This run uses the ASAP7 PDK with modified .lib files. The gates' delay, capacitance and power values were changed, so the results differ from those of the original ASAP7. The other PDK files (.lef, .gds, wire RC) are unchanged.

===== src/rtl/fsm_grant_arbiter.sv =====
// rtl/fsm_grant_arbiter.sv - round-robin grant arbiter with one-cycle turnaround FSM
// Optional owner pre-emption: compile with FSM_GRANT_ARBITER_TIMEOUT_EN defined.
module fsm_grant_arbiter #(
   parameter int NUM_REQ = 4,
   parameter int TIMEOUT = 16
) (
   input  logic                       clk,
   input  logic                       rst_n,
   input  logic [NUM_REQ-1:0]         req,
   output logic [NUM_REQ-1:0]         grant,
   output logic                       busy,
   output logic [$clog2(NUM_REQ)-1:0] owner_id,
   output logic                       timeout_evt
);
   localparam int IDW = $clog2(NUM_REQ);

   typedef enum logic [1:0] {IDLE, GRANT, TURN} state_t;

   state_t             state_q, state_d;
   logic [NUM_REQ-1:0] grant_q, grant_d;
   logic               busy_q, busy_d;
   logic [IDW-1:0]     owner_q, owner_d;
   logic [IDW-1:0]     ptr_q, ptr_d;
   logic [IDW-1:0]     winner;
   logic [IDW:0]       cand;
   logic               found;
   logic               owner_req;
   logic               preempt;

   // Elaboration guard on the supported parameter ranges
   if (NUM_REQ < 2 || NUM_REQ > 16 || TIMEOUT < 2 || TIMEOUT > 255) begin : g_bad_param
      $error("fsm_grant_arbiter: NUM_REQ or TIMEOUT out of range");
   end

   assign owner_req = req[owner_q];

`ifdef FSM_GRANT_ARBITER_TIMEOUT_EN
   logic [7:0] hold_q, hold_d;
   logic       evt_q, evt_d;
   logic       others_req;

   // Someone other than the current owner is asking for the resource
   assign others_req  = |(req & ~grant_q);
   assign preempt     = (hold_q == 8'(TIMEOUT - 1)) && others_req;
   assign timeout_evt = evt_q;

   // Hold counter clears while idle so it starts at zero on entry to GRANT
   always_comb begin
      hold_d = hold_q;
      evt_d  = 1'b0;
      if (state_q == IDLE) begin
         hold_d = '0;
      end else if (state_q == GRANT) begin
         if (hold_q != 8'hFF) hold_d = hold_q + 8'd1;
         // A simultaneous voluntary release is not reported as a pre-emption
         evt_d = owner_req && preempt;
      end
   end

   // Hold counter and pre-emption pulse registers
   always_ff @(posedge clk or negedge rst_n) begin
      if (!rst_n) begin
         hold_q <= '0;
         evt_q  <= 1'b0;
      end else begin
         hold_q <= hold_d;
         evt_q  <= evt_d;
      end
   end
`else
   assign preempt     = 1'b0;
   assign timeout_evt = 1'b0;
`endif

   // Round-robin search: first requester at or after ptr, wrapping at NUM_REQ-1
   always_comb begin
      winner = ptr_q;
      found  = 1'b0;
      cand   = '0;
      for (int k = 0; k < NUM_REQ; k++) begin
         cand = {1'b0, ptr_q} + (IDW+1)'(k);
         if (cand >= (IDW+1)'(NUM_REQ)) cand = cand - (IDW+1)'(NUM_REQ);
         if (!found && req[cand[IDW-1:0]]) begin
            winner = cand[IDW-1:0];
            found  = 1'b1;
         end
      end
   end

   // Next-state and registered-output logic for the grant sequencer
   always_comb begin
      state_d = state_q;
      grant_d = grant_q;
      owner_d = owner_q;
      ptr_d   = ptr_q;
      case (state_q)
         IDLE: begin
            if (|req) begin
               state_d = GRANT;
               grant_d = NUM_REQ'(1) << winner;
               owner_d = winner;
            end
         end
         GRANT: begin
            if (!owner_req || preempt) begin
               state_d = TURN;
               grant_d = '0;
            end
         end
         TURN: begin
            // The releasing owner becomes lowest priority for the next arbitration
            state_d = IDLE;
            ptr_d   = (owner_q == IDW'(NUM_REQ - 1)) ? '0 : owner_q + 1'b1;
         end
         default: begin
            state_d = IDLE;
            grant_d = '0;
         end
      endcase
      busy_d = |grant_d;
   end

   // State, grant, owner and pointer registers
   always_ff @(posedge clk or negedge rst_n) begin
      if (!rst_n) begin
         state_q <= IDLE;
         grant_q <= '0;
         busy_q  <= 1'b0;
         owner_q <= '0;
         ptr_q   <= '0;
      end else begin
         state_q <= state_d;
         grant_q <= grant_d;
         busy_q  <= busy_d;
         owner_q <= owner_d;
         ptr_q   <= ptr_d;
      end
   end

   assign grant    = grant_q;
   assign busy     = busy_q;
   assign owner_id = owner_q;

endmodule


===== config.mk =====
export PLATFORM = asap7
export DESIGN_NAME = fsm_grant_arbiter
export DESIGN_NICKNAME = d
export VERILOG_FILES = /design/src/rtl/fsm_grant_arbiter.sv
export SDC_FILE = /design/constraint.sdc
export NUM_CORES = 1
export LEC_CHECK = 0
export BC_NLDM_LIB_FILES = /design/modified/asap7sc7p5t_AO_RVT_FF_nldm_211120.lib /design/modified/asap7sc7p5t_INVBUF_RVT_FF_nldm_220122.lib /design/modified/asap7sc7p5t_OA_RVT_FF_nldm_211120.lib /design/modified/asap7sc7p5t_SIMPLE_RVT_FF_nldm_211120.lib /design/modified/asap7sc7p5t_SEQ_RVT_FF_nldm_220123.lib
export BUFFER_PORTS_ARGS = -buffer_cell BUFx2_ASAP7_75t_R
export CORE_MARGIN = 1
export CORE_UTILIZATION = 45
export CORNER = BC
export CTS_BUF_LIST = BUFx8_ASAP7_75t_R
export DETAILED_ROUTE_END_ITERATION = 8
export HOLD_SLACK_MARGIN = 12.0
export PLACE_DENSITY = 0.68
export SETUP_SLACK_MARGIN = 30.0
export SLEW_MARGIN = 20
export SYNTH_ARGS = -nofsm -noshare
export SYNTH_HDL_FRONTEND = slang
export SYNTH_SLANG_ARGS = --single-unit

===== constraint.sdc =====
# times in ps, capacitances in fF
create_clock -name clk -period 758 [get_ports clk]
set_input_delay 37.9 -clock clk [delete_from_list [all_inputs] [get_ports clk]]
set_output_delay 37.9 -clock clk [all_outputs]
set_load 2 [all_outputs]

===== asap7_excerpts/config.mk =====
# From asap7/config.mk (excerpt)
# A value set with ?= is a default, which the design's own settings replace.
export DONT_USE_CELLS          = *x1p*_ASAP7* *xp*_ASAP7*
export DONT_USE_CELLS          += SDF* ICG*
export IO_PLACER_H             ?= M4
export IO_PLACER_V             ?= M5
export PLACE_DENSITY ?= 0.60
export MIN_ROUTING_LAYER       ?= M2
export MIN_CLK_ROUTING_LAYER   ?= M4
export MAX_ROUTING_LAYER       ?= M7

===== asap7_excerpts/tech.lef =====
# From asap7/lef/asap7_tech_1x_201209.lef (excerpt)
LAYER M1
  TYPE ROUTING ;
  DIRECTION VERTICAL ;
  PITCH 0.036 ;
  WIDTH 0.018 ;
END M1
LAYER M2
  TYPE ROUTING ;
  DIRECTION HORIZONTAL ;
  WIDTH 0.018 ;
  PITCH 0.045 0.036 ;
END M2
LAYER M3
  TYPE ROUTING ;
  DIRECTION VERTICAL ;
  PITCH 0.036 ;
  WIDTH 0.018 ;
END M3
LAYER M4
  TYPE ROUTING ;
  DIRECTION HORIZONTAL ;
  PITCH 0.048 ;
  WIDTH 0.024 ;
END M4
LAYER M5
  TYPE ROUTING ;
  DIRECTION VERTICAL ;
  PITCH 0.048 ;
  WIDTH 0.024 ;
END M5
LAYER M6
  TYPE ROUTING ;
  DIRECTION HORIZONTAL ;
  PITCH 0.064 ;
  WIDTH 0.032 ;
END M6
LAYER M7
  TYPE ROUTING ;
  DIRECTION VERTICAL ;
  PITCH 0.064 ;
  WIDTH 0.032 ;
  TYPE ROUTING ;
  DIRECTION VERTICAL ;
END M7
# From asap7/lef/asap7sc7p5t_28_R_1x_220121a.lef (excerpt)
SITE asap7sc7p5t
  CLASS CORE ;
  SIZE 0.054 BY 0.270 ;
END asap7sc7p5t

===== asap7_excerpts/setRC.tcl =====
# From asap7/setRC.tcl (excerpt)
# kohm/um and fF/um, for estimates until the routed wires are extracted.
set_layer_rc -layer M2 -resistance 4.62311E-02 -capacitance 1.84542E-01
set_layer_rc -layer M3 -resistance 3.63251E-02 -capacitance 1.53955E-01
set_layer_rc -layer M4 -resistance 2.03083E-02 -capacitance 1.89434E-01
set_layer_rc -layer M5 -resistance 1.93005E-02 -capacitance 1.71593E-01
set_layer_rc -layer M6 -resistance 1.18619E-02 -capacitance 1.76146E-01
set_layer_rc -layer M7 -resistance 1.25311E-02 -capacitance 1.47030E-01
set_wire_rc -signal -resistance 3.23151E-02 -capacitance 1.73323E-01
set_wire_rc -clock -resistance 5.13971E-02 -capacitance 1.44549E-01

===== asap7_excerpts/modified/cells.lib =====
/* Modified .lib (not the original ASAP7 values) */
/* An excerpt, not the whole library; the values are the modified ones that the flow read. Cells:
   for some kinds of gate, the type with the most total area after synthesis of the first run. It
   also covers part of the worst setup path after layout of the first run. Delay tables are given
   for some arcs of that path, cut to the rows and columns near its slews and loads. Of an arc's
   conditions, only those that set its delay on the path are kept. Further tables are examples, with
   their first few index points only. Units and nominal conditions, the same in each file, are given
   once. Other cells, attributes and tables are omitted. */
/* /design/modified/asap7sc7p5t_AO_RVT_FF_nldm_211120.lib (modified) */
library (asap7sc7p5t_AO_RVT_FF_nldm_211120) {
  delay_model : table_lookup;
  capacitive_load_unit (1,ff);
  leakage_power_unit : "1pW";
  time_unit : "1ps";
  voltage_unit : "1V";
  nom_voltage : 0.77;
  lu_table_template (delay_template_7x7_x1) {
    variable_1 : input_net_transition;
    variable_2 : total_output_net_capacitance;
  }
  cell (AO21x1_ASAP7_75t_R) {
    area : 0.08748;
    leakage_power () {
      value : 64.7919;
    }
    pin (Y) {
      direction : output;
      function : "(A1 * A2) + (B)";
      max_capacitance : 46.08;
    }
    pin (A1) {
      direction : input;
      capacitance : 0.644808;
    }
    pin (A2) {
      direction : input;
      capacitance : 0.65954;
    }
    pin (B) {
      direction : input;
      capacitance : 0.659842;
    }
  }
  cell (AO222x2_ASAP7_75t_R) {
    area : 0.17496;
    pin (Y) {
      direction : output;
      function : "(A1 * A2) + (B1 * B2) + (C1 * C2)";
      max_capacitance : 92.16;
      timing () {
        related_pin : "C2";
        timing_sense : positive_unate;
        timing_type : combinational;
        when : "(A1 * !A2 * B1 * !B2 * C1)";
        cell_fall (delay_template_7x7_x1) {
          index_1 ("10, 20");
          index_2 ("1.44, 2.88");
          values ( \
            "47.2335, 52.1388", \
            "51.4092, 56.3193" \
          );
        }
      }
    }
    pin (A1) {
      direction : input;
      capacitance : 0.636489;
    }
    pin (A2) {
      direction : input;
      capacitance : 0.60099;
    }
    pin (B1) {
      direction : input;
      capacitance : 0.6325;
    }
    pin (B2) {
      direction : input;
      capacitance : 0.584231;
    }
    pin (C1) {
      direction : input;
      capacitance : 0.678458;
    }
    pin (C2) {
      direction : input;
      capacitance : 0.633727;
    }
  }
}
/* /design/modified/asap7sc7p5t_INVBUF_RVT_FF_nldm_220122.lib (modified) */
library (asap7sc7p5t_INVBUF_RVT_FF_nldm_211120) {
  lu_table_template (delay_template_7x7_x1) {
    variable_1 : input_net_transition;
    variable_2 : total_output_net_capacitance;
  }
  cell (BUFx6f_ASAP7_75t_R) {
    area : 0.1458;
    leakage_power () {
      value : 206.135;
    }
    pin (Y) {
      direction : output;
      function : "A";
      max_capacitance : 184.32;
      timing () {
        related_pin : "A";
        timing_sense : positive_unate;
        timing_type : combinational;
        cell_rise (delay_template_7x7_x1) {
          index_1 ("5, 10");
          index_2 ("2.88, 5.76, 11.52");
          values ( \
            "17.4402, 20.0901, 24.6726", \
            "19.8981, 22.5347, 27.0774" \
          );
        }
      }
    }
    pin (A) {
      direction : input;
      capacitance : 1.5598;
    }
  }
  cell (INVx1_ASAP7_75t_R) {
    area : 0.04374;
    leakage_power () {
      value : 22.179;
    }
    pin (Y) {
      direction : output;
      function : "!A";
      max_capacitance : 46.08;
      timing () {
        related_pin : "A";
        timing_sense : negative_unate;
        timing_type : combinational;
        cell_rise (delay_template_7x7_x1) {
          index_1 ("5, 10");
          index_2 ("0.72, 1.44, 2.88");
          values ( \
            "6.58952, 9.09509, 14.0014", \
            "8.46473, 11.2287, 16.1129" \
          );
        }
      }
    }
    pin (A) {
      direction : input;
      capacitance : 0.635856;
    }
  }
}
/* /design/modified/asap7sc7p5t_OA_RVT_FF_nldm_211120.lib (modified) */
library (asap7sc7p5t_OA_RVT_FF_nldm_211120) {
  lu_table_template (delay_template_7x7_x1) {
    variable_1 : input_net_transition;
    variable_2 : total_output_net_capacitance;
  }
  power_lut_template (power_template_7x7_x1) {
    variable_1 : input_transition_time;
    variable_2 : total_output_net_capacitance;
  }
  cell (OAI22x1_ASAP7_75t_R) {
    area : 0.1458;
    leakage_power () {
      value : 64.8421;
    }
    pin (Y) {
      direction : output;
      function : "(!A1 * !A2) + (!B1 * !B2)";
      max_capacitance : 46.08;
      timing () {
        related_pin : "B1";
        timing_sense : negative_unate;
        timing_type : combinational;
        when : "(A1 * A2 * !B2)";
        cell_rise (delay_template_7x7_x1) {
          index_1 ("10, 20");
          index_2 ("0.72, 1.44, 2.88");
          values ( \
            "14.048, 16.6225, 21.729", \
            "16.8289, 19.6805, 24.9082" \
          );
        }
      }
      internal_power () {
        related_pin : "B2";
        when : "(!A1 * A2 * !B1)";
        rise_power (power_template_7x7_x1) {
          index_1 ("5, 10, 20");
          index_2 ("0.72, 1.44");
          values ( \
            "0.347823, 0.348747", \
            "0.341863, 0.342148", \
            "0.340788, 0.341479" \
          );
        }
      }
    }
    pin (A1) {
      direction : input;
      capacitance : 1.42519;
    }
    pin (A2) {
      direction : input;
      capacitance : 1.58888;
    }
    pin (B1) {
      direction : input;
      capacitance : 1.31422;
    }
    pin (B2) {
      direction : input;
      capacitance : 1.48662;
    }
  }
}
/* /design/modified/asap7sc7p5t_SIMPLE_RVT_FF_nldm_211120.lib (modified) */
library (asap7sc7p5t_SIMPLE_RVT_FF_nldm_250407) {
  lu_table_template (delay_template_7x7) {
    variable_1 : input_net_transition;
    variable_2 : total_output_net_capacitance;
  }
  power_lut_template (power_template_7x7) {
    variable_1 : input_transition_time;
    variable_2 : total_output_net_capacitance;
  }
  cell (AND3x1_ASAP7_75t_R) {
    area : 0.08748;
    cell_leakage_power : 37.3997;
    leakage_power () {
      value : 37.3997;
    }
    pin (Y) {
      direction : output;
      function : "(A * B * C)";
      max_capacitance : 46.08;
      timing () {
        related_pin : "A";
        timing_sense : positive_unate;
        timing_type : combinational;
        cell_rise (delay_template_7x7) {
          index_1 ("5, 10");
          index_2 ("0.72, 1.44");
          values ( \
            "16.9965, 19.7588", \
            "18.3515, 21.0985" \
          );
        }
      }
    }
    pin (A) {
      direction : input;
      capacitance : 0.836252;
    }
    pin (B) {
      direction : input;
      capacitance : 0.783932;
    }
    pin (C) {
      direction : input;
      capacitance : 0.826134;
    }
  }
  cell (NAND2x1_ASAP7_75t_R) {
    area : 0.08748;
    cell_leakage_power : 36.5114;
    leakage_power () {
      value : 36.5114;
    }
    pin (Y) {
      direction : output;
      function : "(!A) + (!B)";
      max_capacitance : 46.08;
      timing () {
        related_pin : "A";
        timing_sense : negative_unate;
        timing_type : combinational;
        cell_rise (delay_template_7x7) {
          index_1 ("5, 10");
          index_2 ("0.72, 1.44, 2.88");
          values ( \
            "7.98759, 10.0499, 14.0588", \
            "9.6758, 11.7504, 15.7866" \
          );
        }
      }
      internal_power () {
        related_pin : "B";
        rise_power (power_template_7x7) {
          index_1 ("5, 10, 20");
          index_2 ("0.72, 1.44");
          values ( \
            "0.233093, 0.254846", \
            "0.212594, 0.231467", \
            "0.205348, 0.216638" \
          );
        }
      }
    }
    pin (A) {
      direction : input;
      capacitance : 0.971082;
    }
    pin (B) {
      direction : input;
      capacitance : 0.972495;
    }
  }
  cell (NOR2x1_ASAP7_75t_R) {
    area : 0.08748;
    cell_leakage_power : 22.019;
    leakage_power () {
      value : 22.019;
    }
    pin (Y) {
      direction : output;
      function : "(!A * !B)";
      max_capacitance : 46.08;
      timing () {
        related_pin : "A";
        timing_sense : negative_unate;
        timing_type : combinational;
        cell_rise (delay_template_7x7) {
          index_1 ("5, 10, 20");
          index_2 ("0.72, 1.44");
          values ( \
            "6.31528, 8.07355", \
            "7.44964, 9.26403", \
            "8.91106, 11.0743" \
          );
        }
      }
    }
    pin (A) {
      direction : input;
      capacitance : 0.99139;
    }
    pin (B) {
      direction : input;
      capacitance : 1.00481;
    }
  }
  cell (OR2x2_ASAP7_75t_R) {
    area : 0.08748;
    pin (Y) {
      direction : output;
      function : "(A) + (B)";
      max_capacitance : 92.16;
      timing () {
        related_pin : "A";
        timing_sense : positive_unate;
        timing_type : combinational;
        cell_fall (delay_template_7x7) {
          index_1 ("40, 80");
          index_2 ("1.44, 2.88");
          values ( \
            "38.7435, 42.931", \
            "46.9232, 51.336" \
          );
        }
      }
    }
    pin (A) {
      direction : input;
      capacitance : 0.717649;
    }
    pin (B) {
      direction : input;
      capacitance : 0.715053;
    }
  }
  cell (OR2x6_ASAP7_75t_R) {
    area : 0.17496;
    cell_leakage_power : 260.933;
    leakage_power () {
      value : 260.933;
    }
    pin (Y) {
      direction : output;
      function : "(A) + (B)";
      max_capacitance : 184.32;
    }
    pin (A) {
      direction : input;
      capacitance : 1.3912;
    }
    pin (B) {
      direction : input;
      capacitance : 1.38526;
    }
  }
  cell (TIEHIx1_ASAP7_75t_R) {
    area : 0.04374;
    cell_leakage_power : 0.380532;
    leakage_power () {
      value : 0.380532;
    }
    pin (H) {
      direction : output;
      function : "1";
    }
  }
  cell (XOR2x2_ASAP7_75t_R) {
    area : 0.16038;
    cell_leakage_power : 74.1284;
    leakage_power () {
      value : 74.1284;
    }
    pin (Y) {
      direction : output;
      function : "(A * !B) + (!A * B)";
      max_capacitance : 92.16;
      timing () {
        related_pin : "A";
        timing_sense : non_unate;
        timing_type : combinational;
        cell_rise (delay_template_7x7) {
          index_1 ("5, 10");
          index_2 ("1.44, 2.88");
          values ( \
            "22.7668, 25.3148", \
            "24.2129, 26.765" \
          );
        }
      }
    }
    pin (A) {
      direction : input;
      capacitance : 1.06553;
    }
    pin (B) {
      direction : input;
      capacitance : 1.15746;
    }
  }
}
/* /design/modified/asap7sc7p5t_SEQ_RVT_FF_nldm_220123.lib (modified) */
library (asap7sc7p5t_SEQ_RVT_FF_nldm_220123) {
  lu_table_template (delay_template_7x7) {
    variable_1 : input_net_transition;
    variable_2 : total_output_net_capacitance;
  }
  power_lut_template (passive_power_template_7x1) {
    variable_1 : input_transition_time;
  }
  cell (DFFASRHQNx1_ASAP7_75t_R) {
    area : 0.37908;
    leakage_power () {
      value : 110.589;
    }
    pin (QN) {
      direction : output;
      function : "IQN";
      max_capacitance : 46.08;
      timing () {
        related_pin : "CLK";
        timing_sense : non_unate;
        timing_type : rising_edge;
        cell_fall (delay_template_7x7) {
          index_1 ("10, 20, 40");
          index_2 ("1.44, 2.88, 5.76");
          values ( \
            "63.3866, 72.9247, 87.4666", \
            "67.6086, 77.1596, 91.7023", \
            "73.8703, 83.4074, 97.9619" \
          );
        }
      }
    }
    pin (CLK) {
      direction : input;
      capacitance : 0.578625;
      internal_power () {
        when : "(!D * !RESETN * !SETN * !QN)";
        rise_power (passive_power_template_7x1) {
          index_1 ("5, 10");
          values ( \
            "0.24084, 0.237355" \
          );
        }
      }
    }
    pin (D) {
      direction : input;
      capacitance : 0.716943;
    }
    pin (RESETN) {
      direction : input;
      capacitance : 0.923345;
    }
    pin (SETN) {
      direction : input;
      capacitance : 1.33913;
    }
    ff (IQN,IQNN) {
      clear : "!SETN";
      clocked_on : "CLK";
      next_state : "!D";
      preset : "!RESETN";
    }
  }
}

The following results are with the modified .lib, not the original.
# Word level (Yosys, flattened, before mapping)
# Index checks and enable logic that the tools add are counted.
# word_totals
output_inout_bits	8
in_bits	6
word_cells	67
register_bits	11
# op_classes
shifts	1
addsub	8
eq_ne	5
n_reduce_logical	11
n_lt_le_gt_ge	9
muxes	28
# ops
cell	n
$mux W2	11
$lt A2 B3 Y1 const B	5
$pmux W4 S3	1
$bmux W1 S2	5
$ge A3 B3 Y1 const B	3
$mux W1	8
$mux W4	2
$reduce_or A4 Y1	2
$sub A2 B1 Y2 const B	4
$add A2 B2 Y3 const B	2
$eq A2 B2 Y1 const B	2
$ne A2 B2 Y1 const B	2
$pmux W2 S2	1
$reduce_and A2 Y1	2
$shl A1 B2 Y4 const A	1
$add A2 B1 Y3 const B	1
$ge A2 B3 Y1 const B	1
$logic_and A1 B1 Y1	3
$logic_not A1 Y1	3
$add A2 B1 Y2 const B	1
$eq A2 B1 Y1 const B	1
$logic_not A2 Y1	1

# Depth between registers and ports, before layout
# Gate-level depths: netlist of the first run.
# logic_depth
word_depth	18
mapped_depth	7
depth_no_buf	5

# Least setup slack after synthesis of the first run
# No wires, ideal clock.
# synth_path
path_kind	register to register
from	register ptr_q[0]
to	register grant_q[3], in the netlist grant[3]
setup_slack_ps	481.5
synth_period_minus_slack_ps	276.5
stages_incl_launch_ff	6
arrival_time_ps	250.4
setup_time_ps	26.0
required_ps	732.0
n_path_buf	0
path_cell_list	DFFASRHQNx1 OR2x2 AO22x2 AO222x2 OR2x6 OAI22x1
# synth_via
elab_chain_cells	17
word_cells_on_any_way	39
cone_classes	add/sub (7); order compare (4); shift (1); mux (21); reduce/logical (6)
# synth_lines
element	line	source
start: declaration	23	logic [IDW-1:0] ptr_q, ptr_d;
start signal: assignment	136	ptr_q <= ptr_d;
parallel branches: the longest is 13 deep, another holds $add A2 B1 Y3	n/a	
$mux W2 *	83	if (!found && req[cand[IDW-1:0]]) begin
$shl A1 B2 Y4 *	100	grant_d = NUM_REQ'(1) << winner;
$mux W4 *	98	if (|req) begin
$pmux W4 S3 *	96	case (state_q)
via grant_d[3]	20	logic [NUM_REQ-1:0] grant_q, grant_d;
end signal: assignment	133	grant_q <= grant_d;
end: declaration	20	
# Mark *: on every way through the listed nets, which the timed path passes. The select of a mux whose other input is x is not followed.
# A chain may end at the register's enable or synchronous reset.

# Final worst setup path of the first run
# layout_path
from	register ptr_q[0]
to	register grant_q[1], in the netlist grant[1]
# The elaborated chain is that of the path after synthesis.

# Cells and area after synthesis of the first run, for the excerpt's cell types
# synth_cells_by_type
cell	n	area_um2
DFFASRHQNx1	11	4.170
NAND2x1	7	0.612
OAI22x1	4	0.583
INVx1	11	0.481
AO21x1	4	0.350
BUFx6f	2	0.292
AND3x1	3	0.262
AO222x2	1	0.175
NOR2x1	2	0.175
OR2x6	1	0.175
XOR2x2	1	0.160
OR2x2	1	0.087
TIEHIx1	1	0.044
types not in the excerpt (16)	24	2.522
total	73	10.089

# Slew, load and delay along the final worst setup path of the first run
# With extracted wires. A load is pins plus wire; the timer also models wire resistance, so a delay can differ from the table's value at that load.
# layout_path_start
path_kind	register to register
launch_clock_arrival_ps	52.6
# layout_path_arcs
cell	pins	edges	wire_delay_in_ps	in_slew_ps	load_fF	arc_delay_ps
DFFASRHQNx1	CLK->QN	rise->fall	0.0	14.1	5.13	85.8
OR2x2	A->Y	fall->fall	0.4	59.3	0.80	40.8
AO22x2	B1->Y	fall->fall	0.1	12.4	0.80	31.0
AO222x2	C2->Y	fall->fall	0.1	10.7	2.59	51.3
OR2x6	B->Y	fall->fall	0.2	22.5	4.60	38.9
OAI22x1	B1->Y	fall->rise	0.2	17.4	0.82	16.5
# layout_capture
arrival_time_ps	318.0
required_ps	790.1
setup_slack_ps	472.1

The following results are with the modified .lib, not the original.
==> results of run 1 <==
## tightest hold or removal path: stages
cell and delay [ps]:
BUFx2 15, BUFx2 19, BUFx2 41
## power by group through the flow
stage          combinational (mW)  clock [mW]  sequential [mW]
3_3_place_gp               0.0667           0           0.0412
5_1_grt                    0.0707      0.0204           0.0418
3_5_place_dp               0.0673           0           0.0415
6_report                   0.0677      0.0195           0.0409
4_1_cts                    0.0678      0.0197           0.0410
2_1_floorplan              0.0664           0           0.0355
## state kept, by name, summed over array words and instances, names as in the netlist
signal	count
grant	4
ptr_q	2
owner_id	2
state_q	2
busy	1
## cell type report
class	instances	area, sq um	area share [%]
multi-input cells	43	4.797	37.86
flip-flops and latches	11	4.170	32.91
repair buffers	14	1.021	8.055
well taps	34	0.9914	7.825
inverters	13	0.5978	4.718
clock buffers	3	0.5249	4.143
tie cells	12	0.5249	4.143
clock inverters	1	0.04374	0.3452
## worst paths after layout
path                       slack [ps]  endpoint      from
setup / recovery                  472  grant[1]  ptr_q[0]
hold / removal                     24  ptr_q[0]     rst_n
setup reg to reg                  472  grant[1]  ptr_q[0]
hold reg to reg                    66  grant[2]  grant[2]
max in group asynchronous         718      busy     rst_n
min in group clk                   41  grant[3]    req[0]
## logic make-up after synthesis
kind of cell    Yosys count
flops                    11
other cells               2
compound gates           22
simple gates             20
xor+xnor                  1
buf+inv                  17
## per-stage QoR
| stage | utilization (%) | hold WS (ps) | setup WS (ps) | instance area (sq um) |
|---|---|---|---|---|
| 2_1_floorplan | - | 12.38 | 481.5 | 10.53 |
| 3_3_place_gp | 55.44 | 41.50 | 477.4 | 11.96 |
| 3_5_place_dp | 55.44 | 41.79 | 473.1 | 11.96 |
| 4_1_cts | 58.76 | 24.81 | 473.0 | 12.67 |
| 5_1_grt | 58.76 | 25.31 | 467.1 | 12.67 |
| 6_report | 58.76 | 23.78 | 472.1 | 12.67 |
## layer usage
metal  global-route usage, %  wire length (um)  up-vias
M5                     1.692                 8        0
M2                     11.51                65      395
M4                     2.138                20       11
M3                     10.26                89       47
M1                         -                 -      281
M6                         0                 0        0
M7                         0                 0        -
## layout by cell type, fill, tap and decap left out
cell,instances
AND3x1,3
AND4x1,1
AND4x2,1
AO21x1,4
AO21x2,1
AO222x2,1
AO22x1,2
AO22x2,1
AOI21x1,2
BUFx2,14
BUFx8,3
DFFASRHQNx1,11
INVx1,12
INVx2,2
NAND2x1,7
NAND3x1,1
NOR2x1,2
OA211x2,1
OA21x2,3
OA22x2,1
OAI21x1,2
OAI22x1,4
OR2x2,1
OR2x6,1
OR3x1,2
OR4x2,1
TIEHIx1,11
TIELOx1,1
XOR2x2,1
==> flow_metrics.env, run 1 <==
export IMPL_outcome="finished, final reports clean"
export IMPL_route_vias_total=734
export IMPL_nNetsFinal=104
export IMPL_tritoncts_num_buffers=3
export IMPL_drt_first_pass_iters=2
export IMPL_grt_pass1_vias=644
export IMPL_placeable_area_sq_um=21.56
export IMPL_path_clk_slew_ps=14
export IMPL_grt_pass1_wl_um=286
export IMPL_grt_ovfl_total=0
export IMPL_antenna_diode_count=0
export IMPL_final_min_period_over_clock_period_pct=37.72
export IMPL_synthesis_warning_total=1
export IMPL_syn_area_sq_um=10.09
export IMPL_cp_start_kind="flop"
export IMPL_route_detailed_wl_per_inst_um=1.397
export IMPL_synth_async_sr_flop_share_pct=100.0
export IMPL_power_static_leakage_nw=3.821
export IMPL_final_report_max_slew_violation_count=0
export IMPL_tightestPinTransition_ps=84.90
export IMPL_timing_critical_path_max_delay_family="compound AO/OA/AOI/OAI gates"
export IMPL_synth_compound_gate_area_share_pct=26.30
export IMPL_ant_nets=0
export IMPL_synth_sequential_area_ratio_pct=41.33
export IMPL_cts_setup_buffers=0
export IMPL_design_power_total_mw=0.1281
export IMPL_clock_latency_ps=53
export IMPL_worst_setup_path_type="reg -> reg"
export IMPL_grt_usage_pct=5.225
export IMPL_drive_gt1_share_pct=32.99
export IMPL_clock_tree_htree_level_count=1
export IMPL_synth_main_ff_cell="DFFASRHQNx1"
export IMPL_post_synth_most_frequent_cells="DFFASRHQNx1, INVx1, NAND2x1, AO21x1, OAI22x1"
export IMPL_yosys_area_share_adder_pct=0
export IMPL_die_area_sq_um=45.36
export IMPL_dp_cells=125
export IMPL_p_per_area_nw_per_um2=10110
export IMPL_synth_avg_cell_area_sq_um=0.1382
export IMPL_synth_comb_area_leader="compound AO/OA/AOI/OAI gates"
export IMPL_final_hold_viol_count=0
export IMPL_area_growth_syn_to_layout_pct=25.58
export IMPL_slowest_delay_ps=86
export IMPL_crit_required_ps=790
export IMPL_cts_repair_resize_count=0
export IMPL_gp_congestion=0.4751
export IMPL_yosysTopAreaCellShare_pct=41.33
export IMPL_avgViaCountPerCell=5.603
export IMPL_power_internal_mw=0.06295
export IMPL_clock_tree_from_tritoncts="built"
export IMPL_vdd_ir_drop_worst_uv=3407
export IMPL_floorplan_io_pins=14
export IMPL_ys_top_cells_by_area="DFFASRHQNx1, NAND2x1, OAI22x1, INVx1, AO21x1"
export IMPL_fin_crit_ps=285.9
export IMPL_grt_start_max_net_pins=12
export IMPL_fin_cells=131
export IMPL_fin_skew_ps=1.510
export IMPL_power_share_switching_pct=50.84
export IMPL_area_leader_netlist="DFFASRHQNx1"
export IMPL_initial_cell_density_of_the_core_pct=46.79
export IMPL_place_detailed_hpwl_um=144.2
export IMPL_post_synth_and_or_nand_nor_area_fraction_pct=19.65
export IMPL_max_slew_margin_rel_pct=73.47
export IMPL_synth_xor_area_share_pct=1.590
export IMPL_drt_drc_violations_left=0
export IMPL_critical_path_cell_count=5
export IMPL_cp_data_arrival_time_ps=318
export IMPL_p_switching_mw=0.06512
export IMPL_postSynthRegisterBits=11
export IMPL_timing_final_setup_violations=0
export IMPL_drt_total_wl_um=183
export IMPL_hold_path_class="in -> async"
export IMPL_crit_slowest_cell="DFFASRHQNx1"
export IMPL_worst_r2r_cell_count=5
export IMPL_cap_violations=0
export IMPL_max_clock_path_buffers=2
export IMPL_port_buffers=12
export IMPL_core_rowCount=17
export IMPL_library_cell_used_as_clock_root_buffer="BUFx8"
export IMPL_count_of_buffering_cells_on_the_critical_path_with_inverters_included=0
export IMPL_path_max_fanout=6
export IMPL_postSynthCellCount=73
export IMPL_dieWidth_um=6.735
export IMPL_fillers=114
export IMPL_worstPathCellList="OR2x2 > AO22x2 > AO222x2 > OR2x6 > OAI22x1"
export IMPL_comb_power_share_pct=52.8
export IMPL_finalSetupTns_ps=0
export IMPL_critPathCaptureType="flop"
export IMPL_ys_types=29
export IMPL_power_share_clock_pct=15.2
export IMPL_die_height_um=6.735
export IMPL_p_seq_share_pct=32.0
export IMPL_cts_hold_buf=2
export IMPL_grt_setup_unrepaired="no"
export IMPL_maxClockFrequency_mhz=3498
export IMPL_clkSinkCount=11
export IMPL_drtIter0Drc=10
No activity file was read; power rests on OpenSTA's default activity.
==> inputs of run 2 (changes only) <==
==> constraint.sdc (replaced) <==
# times in ps, capacitances in fF
create_clock -name clk -period 280 [get_ports clk]
set_input_delay 14 -clock clk [delete_from_list [all_inputs] [get_ports clk]]
set_output_delay 14 -clock clk [all_outputs]
set_load 2 [all_outputs]
The following results are with the modified .lib, not the original.
==> flow_metrics.env, run 2 (synthesis results as in run 1) <==
export IMPL_cp_start_kind="flop"
export IMPL_worst_r2r_cell_count=5
export IMPL_timing_critical_path_from="ptr_q[0]"
export IMPL_nNetsFinal=116
export IMPL_layout_cells_most_common_list="BUFx2, INVx1, DFFASRHQNx1, TIEHIx1, BUFx3"
export IMPL_route_vias_total=755
export IMPL_initial_cell_density_of_the_core_pct=46.79
export IMPL_clock_latency_ps=52
export IMPL_largest_register_ffs=4
export IMPL_dieWidth_um=6.735
export IMPL_critPathCaptureType="flop"
export IMPL_cap_violations=0
export IMPL_crit_required_ps=311
export IMPL_fin_crit_ps=262.2
export IMPL_port_buffers=12
export IMPL_critical_path_endpoint="grant[3]"
export IMPL_place_detailed_hpwl_um=143.2
export IMPL_avgViaCountPerCell=5.280
export IMPL_reg_to_reg_end="grant[3]"
export IMPL_ant_nets=0
export IMPL_drive_gt1_share_pct=43.12
export IMPL_route_detailed_wl_per_inst_um=1.343
export IMPL_area_growth_syn_to_layout_pct=38.30
export IMPL_worst_setup_path_type="reg -> reg"
export IMPL_cp_data_arrival_time_ps=293
export IMPL_core_rowCount=17
export IMPL_library_cell_used_as_clock_root_buffer="BUFx8"
export IMPL_antenna_diode_count=0
export IMPL_dp_cells=128
export IMPL_placeable_area_sq_um=21.56
export IMPL_tightestPinTransition_ps=83.68
export IMPL_drt_drc_violations_left=0
export IMPL_tritoncts_num_buffers=3
export IMPL_layout_setup_ws_ps=17.84
export IMPL_clock_tree_from_tritoncts="built"
export IMPL_preCtsSetupSlack_ps=5.712
export IMPL_maxClockFrequency_mhz=3815
export IMPL_path_clk_slew_ps=14
export IMPL_grt_usage_pct=5.459
export IMPL_vdd_ir_drop_worst_uv=8787
export IMPL_timing_final_setup_violations=0
export IMPL_most_common_library_cell_in_the_layout_ignoring_fill_and_taps="BUFx2"
export IMPL_drtIter0Drc=14
export IMPL_outcome="finished, final reports clean"
export IMPL_critical_path_reg2reg_startpoint="ptr_q[0]"
export IMPL_finalSetupTns_ps=0
export IMPL_grt_start_max_net_pins=12
export IMPL_min_delay_path_depth=5
export IMPL_max_slew_margin_rel_pct=73.85
export IMPL_fin_cells=143
export IMPL_final_min_period_over_clock_period_pct=93.63
export IMPL_grt_pass1_wl_um=295
export IMPL_clkSinkCount=11
export IMPL_grt_pass1_vias=719
export IMPL_die_area_sq_um=45.36
export IMPL_clock_tree_htree_level_count=1
export IMPL_max_clock_path_buffers=2
export IMPL_grt_ovfl_total=0
export IMPL_fin_skew_ps=1.274
export IMPL_drt_total_wl_um=192
export IMPL_grt_setup_unrepaired="yes"
export IMPL_power_static_leakage_nw=4.651
export IMPL_hold_path_class="in -> reg"
export IMPL_drt_first_pass_iters=2
export IMPL_final_hold_viol_count=0
export IMPL_path_max_fanout=3
export IMPL_floorplan_io_pins=14
export IMPL_p_per_area_nw_per_um2=27700
export IMPL_final_report_max_slew_violation_count=0
export IMPL_gp_congestion=0.4590
export IMPL_rrSetupSlack_ps=18
export IMPL_die_height_um=6.735
==> run 2: where the power goes <==
part / internal (mW) / switching [mW] / total, mW
Clock: 0.0290 / 0.0240 / 0.0530
Sequential: 0.0694 / 0.0342 / 0.104
Combinational: 0.0959 / 0.134 / 0.230
==> run 2: area by class of cell <==
class | instances | area (sq um)
fill | 119 | 7.611
multi-input combinational | 43 | 4.928
sequential | 11 | 4.170
timing repair buffer | 26 | 2.172
tap | 34 | 0.9914
inverter | 13 | 0.5978
clock buffer | 3 | 0.5249
tie | 12 | 0.5249
clock inverter | 1 | 0.04374
==> run 2: per-layer routing <==
layer	wire length [um]	GRT usage, %	vias up
M7	0	0	-
M4	14	2.332	12
M2	72	10.87	407
M3	99	10.99	31
M1	-	-	305
M6	0	0	0
M5	7	2.587	0
==> run 2: through the flow <==
step,util [%],hold slack [ps],power [mW],cell area (sq um)
after CTS,62.20,15.62,0.3698,13.41
after floorplan,-,-11.52,0.2757,10.53
after global routing,64.71,17.31,0.4008,13.95
after detailed placement,56.66,17.71,0.3014,12.22
final,64.71,16.59,0.3865,13.95
after global placement,56.66,17.49,0.2990,12.22
==> run 2: how the worst min path moves through the flow <==
stage,end,slack (ps),start
6_report,grant[3],17,req[0]
5_1_grt,grant[3],17,req[0]
4_1_cts,grant[3],16,req[0]
3_5_place_dp,grant[1],18,rst_n
3_3_place_gp,busy,17,rst_n
2_1_floorplan,busy,-12,rst_n
==> run 2: repair_timing <==
| action | in CTS | in global routing |
|---|---|---|
| hold buffers | 3 | 0 |
| gates resized for setup | 1 | 4 |
| setup buffers | 4 | 4 |
| pin swaps | 1 | 5 |
| setup endpoints to repair | 6 | 7 |
| endpoints found under the hold margin | 11 | 0 |
==> run 2: worst max-delay path, cell delays in order (launching register included) <==
cell and delay [ps]:
DFFASRHQNx1 67, BUFx3 33, AO22x1 31, AO222x2 54, OR2x6 38, OAI22x1 16
